**config.mk**
```make
export PLATFORM = ihp-sg13g2
export DESIGN_NAME = usb_buffer_arbiter
export DESIGN_NICKNAME = d
export VERILOG_FILES = /design/src/rtl/usb_buffer_arbiter_pkg.sv /design/src/rtl/usb_buffer_watchdog.sv /design/src/rtl/usb_buffer_arbiter.sv
export SDC_FILE = /design/constraint.sdc
export NUM_CORES = 1
export LEC_CHECK = 0
export BUFFER_PORTS_ARGS = -buffer_cell sg13g2_buf_2
export CAP_MARGIN = 40
export CORE_UTILIZATION = 51
export CTS_BUF_LIST = sg13g2_buf_4 sg13g2_buf_8 sg13g2_buf_16
export CTS_CLUSTER_DIAMETER = 120
export DETAILED_ROUTE_END_ITERATION = 8
export MAX_ROUTING_LAYER = Metal4
export PLACE_DENSITY_LB_ADDON = 0.15
export SYNTH_ARGS = -nofsm -noshare
export SYNTH_HDL_FRONTEND = slang
export SYNTH_SLANG_ARGS = --single-unit
```
**constraint.sdc**
```tcl
create_clock -name clk24 -period 3.85 [get_ports clk24]
set_input_delay 0.1925 -clock clk24 [delete_from_list [all_inputs] [get_ports clk24]]
set_output_delay 0.1925 -clock clk24 [all_outputs]
set_load 0.02 [all_outputs]
```
**src/rtl/usb_buffer_arbiter_pkg.sv**
```systemverilog
`default_nettype none
// ============================================================
// Module  : usb_buffer_arbiter_pkg
// Brief   : State encoding and address map for the buffer arbiter
// Rev     : 1.0 - initial release
// ============================================================
package usb_buffer_arbiter_pkg;

    typedef enum logic [1:0] {
        USB_OWNS  = 2'd0,
        CORE_OWNS = 2'd1,
        RELEASE   = 2'd2
    } arb_state_t;

    localparam logic [31:0] c_buffer_base     = 32'hc000_0000;
    localparam logic [31:0] c_control_address = 32'h8000_0014;

endpackage
`default_nettype wire

```
**src/rtl/usb_buffer_watchdog.sv**
```systemverilog
`default_nettype none
// ============================================================
// Module  : usb_buffer_watchdog
// Brief   : Core-ownership cycle counter with expire pulse
// Rev     : 1.0 - initial release
// ============================================================
module usb_buffer_watchdog #(
    parameter int TIMEOUT_CYCLES = 24000000
) (
    input  logic clk24,
    input  logic rst_n,
    input  logic clear,
    input  logic enable,
    output logic expire
);

    localparam int CNT_W = (TIMEOUT_CYCLES > 1) ? $clog2(TIMEOUT_CYCLES) : 1;
    localparam logic [CNT_W-1:0] c_last = CNT_W'((TIMEOUT_CYCLES > 0) ? TIMEOUT_CYCLES - 1 : 0);

    logic [CNT_W-1:0] r_count;

    always_ff @(posedge clk24 or negedge rst_n) begin
        if (!rst_n) begin
            r_count <= '0;
        end else if (clear) begin
            r_count <= '0;
        end else if (enable) begin
            r_count <= r_count + 1'b1;
        end
    end

    // A zero timeout disables expiry entirely
    assign expire = (TIMEOUT_CYCLES != 0) && enable && (r_count == c_last);

endmodule
`default_nettype wire

```
**src/rtl/usb_buffer_arbiter.sv**
```systemverilog
`default_nettype none
// ============================================================
// Module  : usb_buffer_arbiter
// Brief   : Buffer ownership FSM between core and usb module
// Rev     : 1.0 - initial release
// ============================================================
module usb_buffer_arbiter
    import usb_buffer_arbiter_pkg::*;
#(
    parameter logic [31:0] BUFFER_BASE     = c_buffer_base,
    parameter int          BUFFER_BYTES    = 1024,
    parameter logic [31:0] CONTROL_ADDRESS = c_control_address,
    parameter int          TIMEOUT_CYCLES  = 24000000,
    localparam int         ADDR_W          = $clog2(BUFFER_BYTES / 4)
) (
    input  logic              clk24,
    input  logic              rst_n,
    input  logic [31:0]       core_address,
    input  logic [31:0]       core_write_value,
    input  logic [3:0]        core_write_sections,
    input  logic [ADDR_W-1:0] usb_buffer_address,
    input  logic [31:0]       usb_write_value,
    input  logic              usb_write_enable,
    input  logic              got_usb_packet,
    input  logic [15:0]       usb_usb_control,
    output logic [ADDR_W-1:0] buffer_address,
    output logic [31:0]       buffer_write_value,
    output logic [3:0]        buffer_write_sections,
    output logic              usb_packet_ready,
    output logic [15:0]       usb_control,
    output logic              timed_out,
    output logic [7:0]        dropped_packets
);

    arb_state_t        r_state;
    logic              r_ready;
    logic [15:0]       r_usb_control;
    logic              r_timed_out;
    logic [7:0]        r_dropped;

    logic              w_buf_hit;
    logic              w_ctrl_write;
    logic              w_core_owns;
    logic              w_expire;
    logic [ADDR_W-1:0] w_core_word;

    assign w_core_owns  = (r_state == CORE_OWNS);
    assign w_buf_hit    = ({1'b0, core_address} >= {1'b0, BUFFER_BASE}) &&
                          ({1'b0, core_address} <  ({1'b0, BUFFER_BASE} + 33'(BUFFER_BYTES)));
    assign w_ctrl_write = w_core_owns &&
                          (core_address[31:2] == CONTROL_ADDRESS[31:2]) &&
                          (|core_write_sections[1:0]);
    // Buffer base is word aligned, so no borrow crosses into the word index
    assign w_core_word  = core_address[ADDR_W+1:2] - BUFFER_BASE[ADDR_W+1:2];

    usb_buffer_watchdog #(
        .TIMEOUT_CYCLES(TIMEOUT_CYCLES)
    ) u_watchdog (
        .clk24 (clk24),
        .rst_n (rst_n),
        .clear (!w_core_owns),
        .enable(w_core_owns),
        .expire(w_expire)
    );

    always_comb begin
        buffer_address        = usb_buffer_address;
        buffer_write_value    = usb_write_value;
        buffer_write_sections = 4'b0000;
        case (r_state)
            USB_OWNS: begin
                buffer_write_sections = usb_write_enable ? 4'b1111 : 4'b0000;
            end
            CORE_OWNS: begin
                buffer_address        = w_core_word;
                buffer_write_value    = core_write_value;
                buffer_write_sections = w_buf_hit ? core_write_sections : 4'b0000;
            end
            default: begin
                // Turnaround keeps the core address so a pending read completes
                buffer_address     = w_core_word;
                buffer_write_value = core_write_value;
            end
        endcase
    end

    always_ff @(posedge clk24 or negedge rst_n) begin
        if (!rst_n) begin
            r_state       <= USB_OWNS;
            r_ready       <= 1'b0;
            r_usb_control <= 16'h0000;
            r_timed_out   <= 1'b0;
            r_dropped     <= 8'h00;
        end else begin
            if (got_usb_packet && (r_state != USB_OWNS) && (r_dropped != 8'hff)) begin
                r_dropped <= r_dropped + 8'h01;
            end
            case (r_state)
                USB_OWNS: begin
                    if (got_usb_packet) begin
                        r_usb_control <= usb_usb_control;
                        r_ready       <= 1'b1;
                        r_state       <= CORE_OWNS;
                    end
                end
                CORE_OWNS: begin
                    if (w_ctrl_write) begin
                        if (core_write_sections[0]) r_usb_control[7:0]  <= core_write_value[7:0];
                        if (core_write_sections[1]) r_usb_control[15:8] <= core_write_value[15:8];
                        r_timed_out <= 1'b0;
                        r_ready     <= 1'b0;
                        r_state     <= RELEASE;
                    end else if (w_expire) begin
                        r_usb_control <= 16'h0000;
                        r_timed_out   <= 1'b1;
                        r_ready       <= 1'b0;
                        r_state       <= RELEASE;
                    end
                end
                RELEASE: begin
                    r_state <= USB_OWNS;
                end
                default: begin
                    r_ready <= 1'b0;
                    r_state <= USB_OWNS;
                end
            endcase
        end
    end

    assign usb_packet_ready = r_ready;
    assign usb_control      = r_usb_control;
    assign timed_out        = r_timed_out;
    assign dropped_packets  = r_dropped;

endmodule
`default_nettype wire

```
==> results of run 1 <==
metal layers:
metal / vias up / track usage (%)
Metal1: 1727 / -
Metal2: 1548 / 27.0
Metal3: 74 / 14.9
Metal4: 0 / 0
Metal5: - / -
final timing paths:
check	from	cells past startpoint	slack [ns]	to
hold reg to reg	usb_control[9]$_DFFE_PN0P_	2	0.31	usb_control[9]$_DFFE_PN0P_
setup reg to reg	r_state[0]$_DFFE_PN0P_	8	2.02	usb_control[13]$_DFFE_PN0P_
min in group clk24	usb_usb_control[3]	5	0.23	usb_control[3]$_DFFE_PN0P_
hold / removal	rst_n	1	0.20	usb_control[1]$_DFFE_PN0P_
max in group asynchronous	rst_n	4	2.84	dropped_packets[3]$_DFFE_PN0P_
setup / recovery	r_state[1]$_DFFE_PN0P_	6	1.86	buffer_address[3]
power by group through the flow:
| stage | clock network [mW] | registers [mW] | logic [mW] |
|---|---|---|---|
| CTS | 0.207 | 0.940 | 0.399 |
| floorplan | 0 | 0.990 | 0.166 |
| global placement | 0 | 0.946 | 0.391 |
| detailed placement | 0 | 0.949 | 0.398 |
| finish | 0.203 | 0.939 | 0.398 |
| global route | 0.229 | 0.949 | 0.428 |
cell type report:
cell class                 count  area, um2  share of cell area (%)
inverter                      36        196                    2.49
sequential                    53       2600                    33.0
clock buffer                   9        131                    1.66
timing repair buffer         223       1970                    25.0
clock inverter                 3       16.3                   0.207
multi-input combinational    261       2960                    37.6
synth_stat cells (8+ instances only):
master and count:
a21oi_1 37, a22oi_1 16, buf_1 14, dfrbpq_1 53, inv_1 36, mux2_1 40, nand2_1 17, nand2b_1 22
nand3_1 15, nor2_1 35, nor4_1 8, xnor2_1 14, xor2_1 15
cell families (layout without fill, tap and decap cells):
logic type / after synthesis / after routing / synth area share (%)
DFF: 53 / 53 / 43.8
buffers and inverters: 55 / 271 / 6.27
xor gates and xnor gates: 29 / 29 / 7.10
AOI/OAI and AO/OA: 64 / 64 / 10.7
and+or+nand+nor: 128 / 128 / 19.9
muxes: 40 / 40 / 12.2
stage by stage:
stage          util (%)  area [um2]  power, mW  cells  setup slack (ns)
6_report           69.2        7880       1.54    585              1.86
3_5_place_dp       67.9        7730       1.35    573              2.03
3_3_place_gp       67.9        7730       1.34    573              2.09
2_1_floorplan         -        5930       1.16    369              2.43
5_1_grt            69.2        7880       1.61    585              1.72
4_1_cts            69.2        7880       1.55    585              1.86
critical path, delay by kind of cell (launching register included):
family	cells	cell delay, ns
multiplexers	1	0.20
buffers and inverters	4	0.79
AND/OR/NAND/NOR	1	0.32
flip-flops	1	0.24
registers in the layout, summed over array words and instances, names as in the netlist:
| signal | cells |
|---|---|
| u_watchdog.r_count | 25 |
| usb_control | 16 |
| dropped_packets | 8 |
| r_state | 2 |
| timed_out | 1 |
| usb_packet_ready | 1 |
==> metrics.txt, run 1 <==
post-synth top area share=a little over two fifths; Metal3 routed WL=about 6400 um; initial drt markers=approximately 170; Placeable Area=between 10000 and 15000 um2; Ys Warns=1; post-route ant nets=0; Post-DP HPWL=around 14000 um; Net Switching=~380 uW; drc violations=0; Seq pwr share=~61%; WP data arrival=1.79 ns; Worst Path Required=3.66 ns; post-synth top area cell=dfrbpq_1; Metal2 Routed Length=9600 um; die area=around 20000 um2; post-cts hold buffer count=0; # IOs=approximately 200; H-tree levels=3; status=finished clean; aggregate global-route resource usage=14.1%; FILL cells=about 590; most frequent CP cell=buf_1; largest net degree at the start of global routing=9; Worst-Margin Slew=0.368 ns; Synth cell types=29; cell internal pwr=around 1.2 mW; vias in the first global route=3351; syn_nets=around 500; DR top layer=Metal4; largest cells by area after synthesis=dfrbpq_1 44%, mux2_1 12%, a21oi_1 5.7%; Worst-Skew Late Latency=about 0.23 ns; leak pwr=around 260 nW; DR vias=3349; DR WL/cell=roughly 28 um; Comb power frac=25.8%; Net Sw Frac=24.6%; most common library cell in the layout ignoring fill and taps=buf_2; Fin Hold WS=~0.20 ns; n_diodes=0; Mapped Cells=about 370; Routed WL=between 15000 and 20000 um; first-pass GRT wire length=23100 um; # Taps=0; final worst-path cycle share=51.6%; Clock transition at path regs=~0.050 ns; final period demand of the worst path=around 2.0 ns; First-pass DRT Iterations=4; fmax=504 MHz; most frequent cells in the layout=195 x buf_2, 53 x dfrbpq_1, 40 x mux2_1; worst rel slew slack=a little under nine tenths; crit end category=output pin; gr ovfl total=0; CTS Buf Count=9; CTS Root Cell=buf_4; Final Net Count=712; Worst setup SP type=flop; clock sink count=between 50 and 60; Final Hold Vio Count=0; Clock power frac=13.2%; Area Overhead vs Synth=32.8%; synthesized area=between 5000 and 6000 um2; CTS tree=built; Hold Crit Class=in2async; #FFs+latches synth=53; ys flop type=dfrbpq_1; gpl congestion=between 0.7 and 0.8; Cell Pwr Density=a little under 200 nW/um2; Crit Path Category=reg2out; Seq/Total Area, Yosys=about 44%; RSZ-0062 raised after global routing=no; Critical Path Slowest Stage Cell=nor2_1; CTS max path bufs=2; Setup Fix Bufs, Post-CTS=0; Die H=about 140 um; cts repair resizes=0; Final Skew=0.00803 ns; initial antenna violation count=0; die width=~140 um; max-fanout violation count=0; max-capacitance violation count=0; max incr delay on CP=about 0.32 ns; fin. max-slew vios=0; share of post-route cells with drive strength above 1=a little over a third; Initial Util=52.1%; WL Metal4=about 290 um; Row Count=28; Max VDD drop=2.86 mV; Synth Area per Inst=approximately 16 um2; CP Cell Sequence=nor2_1 > buf_1 > buf_1 > buf_1 > mux2_1 > buf_2; I/O Buffers=between 150 and 200; setup TNS=0 ns; Final setup viols=0; vias per cell=5.72; Worst Path Max Fanout=8
No activity file was read; power rests on OpenSTA's default activity.
==> inputs of run 2 (changes only) <==
Settings changed: ABC_AREA from default to 1, CORE_UTILIZATION 51 to 41.
Clock period 3.85 ns to 1.7 ns, I/O delays scaled along.
==> run 2 against run 1 <==
  * The flow now finishes with violations (negative setup slack)
  * Hold slack lost 0.13 ns
  * Utilization shrank 9.9 points
  * Sequential power grew 120%
  * Critical endpoint is now u_watchdog.r_count[24]$_DFF_PN0_
==> metrics.txt, run 2 <==
RR Endpoint=u_watchdog.r_count[24]$_DFF_PN0_; # IOs=198 (unchanged); Clock transition at path regs=0.05 ns (about the same); Crit path max-delay family=simple AND/OR/NAND/NOR gates; Tot Pwr=3.30 mW (+110%); Worst setup SP type=flop; Synth Area per Inst=15.3 um2 (-4.7%); # Taps=0 (unchanged); area occupied by multi-input gates=2520 um2 (-15%); CP Cell Sequence=nand2_2 > nor3_2 > nand4_1 > buf_2 > nor3_2 > nand4_1 > nor3_2 > nand3_1 > nor3_2 > nand2_2 > nand2_2 > nor2b_2; max-fanout violation count=0 (unchanged); Crit Path Category=reg2reg; Net Switching=776 uW (+110%); FILL cells=750 (+26%); Worst Path Max Fanout=4 (-4); most frequent cells in the layout=201 x buf_2, 51 x dfrbpq_1, 45 x buf_1; setup TNS=-0.0375 ns (-0.0375 ns); Cell Pwr Density=429 nW/um2 (+120%); RSZ-0062 raised after global routing=yes; die width=150 um (+4.9%); Die H=150 um (+4.9%); CTS max path bufs=2 (unchanged); Final Hold Vio Count=0 (unchanged); DR WL/cell=24.2 um (-13%); Hold Crit Class=in2async; final worst-path cycle share=102%; status=finished, violations left; first-pass GRT wire length=20800 um (-10%); Clock power frac=13.9% (+0.7 points); n_diodes=0 (unchanged); Max VDD drop=8.79 mV (+210%); most instantiated library cell after synthesis=dfrbpq_1; fin. max-slew vios=0 (unchanged); Routed WL=14500 um (-11%); #FFs+latches synth=53 (unchanged); Post-DP HPWL=12400 um (-11%); vias in the first global route=3282 (-2.1%); largest cells by area after synthesis=dfrbpq_1 48%, mux2_1 11%, nand2_1 6.3%; cell internal pwr=2.52 mW (+120%); max-capacitance violation count=0 (unchanged); Final Net Count=726 (+2.0%); Placeable Area=13000 um2 (+14%); Critical Path Slowest Stage Cell=dfrbpq_2; DP Area=7390 um2 (-4.3%); Mapped Cells=353 (-4.3%); die area=22500 um2 (+10%); clock sink count=53 (unchanged); post-synth top area cell=dfrbpq_1; drc violations=0 (unchanged); Ys Warns=1 (unchanged); Worst-Margin Slew=0.277 ns (-0.0904 ns); Net Sw Frac=23.5% (-1.1 points); Area Overhead vs Synth=42.1%; reg2reg setup slack=-0.04 ns (-2.06 ns); R2R cell count=12 (+4); Worst-Skew Late Latency=0.23 ns (about the same); gr ovfl total=0 (unchanged); ys flop type=dfrbpq_1; gpl congestion=0.738 (+0.67%); FF/Latch Area=2600 um2 (+0.14%); pre-CTS WS=0.0472 ns (-1.99 ns); Initial Util=41.8% (-10 points); share of post-route cells with drive strength above 1=38.7% (+3.2 points); largest net degree at the start of global routing=9 (unchanged); fmax=576 MHz; Seq/Total Area, Yosys=48.0% (+4.2 points); Worst Path Required=1.81 ns (-1.85 ns); final period demand of the worst path=between 1.5 and 2 ns; CTS Buf Count=9 (unchanged); I/O Buffers=195 (unchanged); CTS Root Cell=buf_4; Synth cell types=25 (-14%); WP buf/inv=1 (-3); most common library cell in the layout ignoring fill and taps=buf_2; Finished Layout Cells=599 (+2.4%); H-tree levels=3 (unchanged); placed instance count=574 (+0.17%); WP data arrival=1.85 ns (+0.06 ns); leak pwr=367 nW (+41%); most frequent CP cell=nor3_2; failing checks=negative setup slack; crit end category=flop; aggregate global-route resource usage=11.2% (-2.9 points); max reg flops=25 (unchanged); DR vias=3093 (-7.6%); First-pass DRT Iterations=4 (unchanged); Final setup viols=1 (+1); design area=7690 um2 (-2.4%); Comb power frac=24.3% (-1.5 points); commonest cells in the netlist=53 x dfrbpq_1, 47 x nand2_1, 40 x inv_1, 38 x nor2_1, 36 x o21ai_1; Final Skew=0.00531 ns (-0.00273 ns); largest register by flop count=u_watchdog.r_count; vias per cell=5.16 (-9.8%); post-synth top area share=48.0% (+4.2 points); Worst Slack Setup Final=-0.0375 ns (-1.90 ns); Row Count=30 (+7.1%); syn_nets=481 (-3.2%); initial drt markers=159 (-5.9%); post-route ant nets=0 (unchanged); synthesized area=5410 um2 (-8.8%); CTS tree=built; worst rel slew slack=88.9% (+3.6 points); Seq pwr share=61.7% (+0.7 points); initial antenna violation count=0 (unchanged); RR Startpoint=u_watchdog.r_count[0]$_DFF_PN0_; max incr delay on CP=0.21 ns (-0.11 ns)
run 2: layout make-up:
cell class | count | area share, %
multi-input combinational | 245 | 32.8
timing repair buffer | 248 | 28.6
inverter | 41 | 2.93
sequential | 53 | 33.8
clock buffer | 9 | 1.70
clock inverter | 3 | 0.212
run 2: metrics by stage:
step / hold WS (ns) / util [%]
after floorplan: 0.182 / -
after global placement: 0.269 / 57.1
after detailed placement: 0.278 / 57.1
after CTS: 0.0610 / 58.2
after global routing: 0.0493 / 59.3
final: 0.0669 / 59.3
run 2: timing repair:
item,in CTS,in global routing
resized for setup,0,16
hold buffers,0,0
endpoints found under the setup margin,0,21
setup buffers,0,13
run 2: logic make-up after synthesis:
group,share of synthesized area [%]
buffers and inverters,6.17
DFF,48.0
muxes,10.7
xor gates and xnor gates,1.07
and+or+nand+nor,23.9
AOI/OAI and AO/OA,10.1
run 2: metal layers:
| layer | routed length [um] | track usage [%] | share of wire (%) |
|---|---|---|---|
| Metal3 | 7100 | 13.9 | 49 |
| Metal2 | 7290 | 18.9 | 50 |
| Metal5 | 0 | - | 0 |
| Metal4 | 122 | 0 | 0.84 |
run 2: worst register-to-register path, stage by stage, from the launching register on:
cell	delay, ns
dfrbpq_2	0.21
nand2_2	0.07
nor3_2	0.09
nand4_1	0.16
buf_2	0.13
nor3_2	0.08
nand4_1	0.17
nor3_2	0.14
nand3_1	0.19
nor3_2	0.19
nand2_2	0.08
nand2_2	0.03
nor2b_2	0.09
run 2: worst max-delay path by stage:
stage | from | end | slack [ns] | cells after the start
floorplan | u_watchdog.r_count[0]$_DFF_PN0_ | u_watchdog.r_count[24]$_DFF_PN0_ | 0.12 | 11
global placement | u_watchdog.r_count[0]$_DFF_PN0_ | u_watchdog.r_count[21]$_DFF_PN0_ | 0.10 | 12
detailed placement | u_watchdog.r_count[0]$_DFF_PN0_ | u_watchdog.r_count[22]$_DFF_PN0_ | 0.05 | 13
CTS | u_watchdog.r_count[0]$_DFF_PN0_ | u_watchdog.r_count[22]$_DFF_PN0_ | 0.03 | 13
global route | u_watchdog.r_count[0]$_DFF_PN0_ | u_watchdog.r_count[24]$_DFF_PN0_ | -0.16 | 12
finish | u_watchdog.r_count[0]$_DFF_PN0_ | u_watchdog.r_count[24]$_DFF_PN0_ | -0.04 | 12
run 2: power by group through the flow:
stage,sequential [mW],combinational [mW],clock [mW]
2_1_floorplan,2.12,0.349,0
3_3_place_gp,2.05,0.782,0
3_5_place_dp,2.06,0.791,0
4_1_cts,2.03,0.797,0.474
5_1_grt,2.05,0.878,0.526
6_report,2.04,0.802,0.460
==> inputs of run 3 (changes only) <==
Settings changed: CELL_PAD_IN_SITES_DETAIL_PLACEMENT from default to 1, CELL_PAD_IN_SITES_GLOBAL_PLACEMENT from default to 2, CORE_UTILIZATION 41 to 24, CTS_CLUSTER_SIZE from default to 8.
==> run 3 against run 2 <==
  * The run still ends with negative setup slack unresolved
  * Die area is 53% higher
  * Sequential power hardly changed
  * Combinational power is 2% higher
  * Clock skew is 0.0030 ns lower
  * Critical path type unchanged
  * Largest power group unchanged
==> metrics.txt, run 3 (same netlist as run 2, synthesis figures left out) <==
# IOs=198 (unchanged); First-pass DRT Iterations=4 (unchanged); design area=7730 um2 (+0.61%); first-pass GRT wire length=25700 um (+24%); clock sink count=53 (unchanged); leak pwr=879 nW (+140%); RSZ-0062 raised after global routing=yes; CP Cell Sequence=nand2_2 > nor3_2 > nand4_1 > buf_2 > nor3_2 > nand4_1 > nor3_2 > nand3_1 > buf_1 > nor2_2 > nand2_1 > inv_2 > nor2_2 > nor3_1; largest net degree at the start of global routing=9 (unchanged); vias per cell=5.34 (+3.5%); I/O Buffers=195 (unchanged); CTS max path bufs=2 (unchanged); Worst Path Max Fanout=3 (-1); fin. max-slew vios=0 (unchanged); Final setup viols=1 (unchanged); H-tree levels=3 (unchanged); Die H=185 um (+24%); Initial Util=24.5% (-17 points); CTS tree=built; status=finished, violations left; Hold Crit Class=in2reg; DR WL/cell=29.4 um (+21%); failing checks=negative setup slack; CTS Buf Count=9 (unchanged); initial antenna violation count=0 (unchanged); Worst Slack Setup Final=-0.0110 ns (+0.0264 ns); Metal2 Routed Length=10600 um (+45%); Worst-Margin Slew=0.279 ns (+0.00164 ns); max-capacitance violation count=0 (unchanged); max-fanout violation count=0 (unchanged); Worst Path Required=1.74 ns (-0.07 ns); Placeable Area=22100 um2 (+70%); Clock transition at path regs=0.03 ns (-0.02 ns); crit end category=flop; Worst-Skew Late Latency=0.17 ns (-0.06 ns); gr ovfl total=0 (unchanged); most frequent CP cell=nor3_2; initial drt markers=125 (-21%); Row Count=39 (+30%); Routed WL=17500 um (+21%); DP Area=7370 um2 (-0.29%); CTS Root Cell=buf_8; post-route ant nets=0 (unchanged); final worst-path cycle share=101% (-1.6 points); most frequent cells in the layout=201 x buf_2, 51 x dfrbpq_1, 46 x nand2_1; max incr delay on CP=0.20 ns (about the same); fmax=584 MHz (+1.5%); Max VDD drop=3.15 mV (-64%); Final Skew=0.00227 ns (-0.00303 ns); final period demand of the worst path=1.71 ns (-0.0264 ns); Post-DP HPWL=14900 um (+20%); WL Metal4=60 um (-51%); Metal3 routed WL=6890 um (-3.0%); # Taps=0 (unchanged); share of post-route cells with drive strength above 1=39.1% (+0.36 points); Final Net Count=723 (-0.41%); most common library cell in the layout ignoring fill and taps=buf_2; gpl congestion=0.754 (+2.1%); drc violations=0 (unchanged); Critical Path Slowest Stage Cell=dfrbpq_2; die area=34300 um2 (+53%); Area Overhead vs Synth=43.0%; DR top layer=Metal4; post-cts hold buffer count=0 (unchanged); FILL cells=1673 (+120%); DR vias=3184 (+2.9%); aggregate global-route resource usage=9.35% (-1.8 points); Crit Path Category=reg2reg; WP data arrival=1.76 ns (-0.09 ns); Worst setup SP type=flop; die width=185 um (+24%); largest register by flop count=u_watchdog.r_count; n_diodes=0 (unchanged); Cell Pwr Density=463 nW/um2 (+7.8%); worst rel slew slack=88.9% (about the same); Final Hold Vio Count=0 (unchanged); vias in the first global route=3586 (+9.3%); Core Util, Final=35.0% (-24 points); max reg flops=25 (unchanged)
-- run 3: cell count changes in the layout (fill, tap and decap cells not counted), sizes merged --
| cell | delta |
|---|---|
| buf | -3 |
-- run 3: worst paths after layout --
kind | startpoint | end | slack, ns | cells past startpoint
worst min register to register | u_watchdog.r_count[0]$_DFF_PN0_ | u_watchdog.r_count[0]$_DFF_PN0_ | 0.27 | 1
worst max-delay path | u_watchdog.r_count[0]$_DFF_PN0_ | u_watchdog.r_count[22]$_DFF_PN0_ | -0.01 | 14
min in group asynchronous | rst_n | u_watchdog.r_count[0]$_DFF_PN0_ | 0.13 | 1
worst min-delay path | got_usb_packet | r_state[0]$_DFFE_PN0P_ | 0.11 | 3
worst max register to register | u_watchdog.r_count[0]$_DFF_PN0_ | u_watchdog.r_count[22]$_DFF_PN0_ | -0.01 | 14
max in group asynchronous | rst_n | u_watchdog.r_count[12]$_DFF_PN0_ | 1.01 | 3
-- run 3: layout make-up --
cell class	instances	area [um2]	area share, %
Sequential cell	53	2600	33.6
Multi-Input combinational cell	245	2510	32.5
Timing Repair Buffer	245	2160	28.0
Inverter	41	227	2.93
Clock buffer	9	212	2.74
Clock inverter	3	16.3	0.211
-- run 3: report_power, final --
part           internal, mW  switching, mW
sequential             1.96         0.0856
combinational         0.366          0.451
clock                 0.396          0.318
total                  2.72          0.854
-- run 3: through the flow --
step	hold WS, ns	setup TNS [ns]	setup WS (ns)	power [mW]	instances
floorplan	0.182	0	0.124	2.47	353
global placement	0.273	0	0.0936	2.87	573
detailed placement	0.274	0	0.0378	2.88	573
CTS	0.0960	0	0.0145	3.61	585
global route	0.107	-0.741	-0.162	3.75	596
finish	0.107	-0.0110	-0.0110	3.58	596
-- run 3: worst max-delay path, delay by kind of cell, from the launching register on --
family / cells / cell delay (ns)
buffers and inverters: 3 / 0.29
AND/OR/NAND/NOR: 11 / 1.11
flip-flops: 1 / 0.20
-- run 3: layer usage --
layer | vias to the layer above | track usage [%]
Metal3 | 6 | 10.1
Metal4 | 0 | 0
Metal5 | - | -
Metal1 | 1730 | -
Metal2 | 1448 | 17.8
-- run 3: timing repair --
action,4_1_cts,5_1_grt
setup buffers,0,11
resized for setup,0,14
endpoints found under the hold margin,0,0
endpoints found under the setup margin,0,23
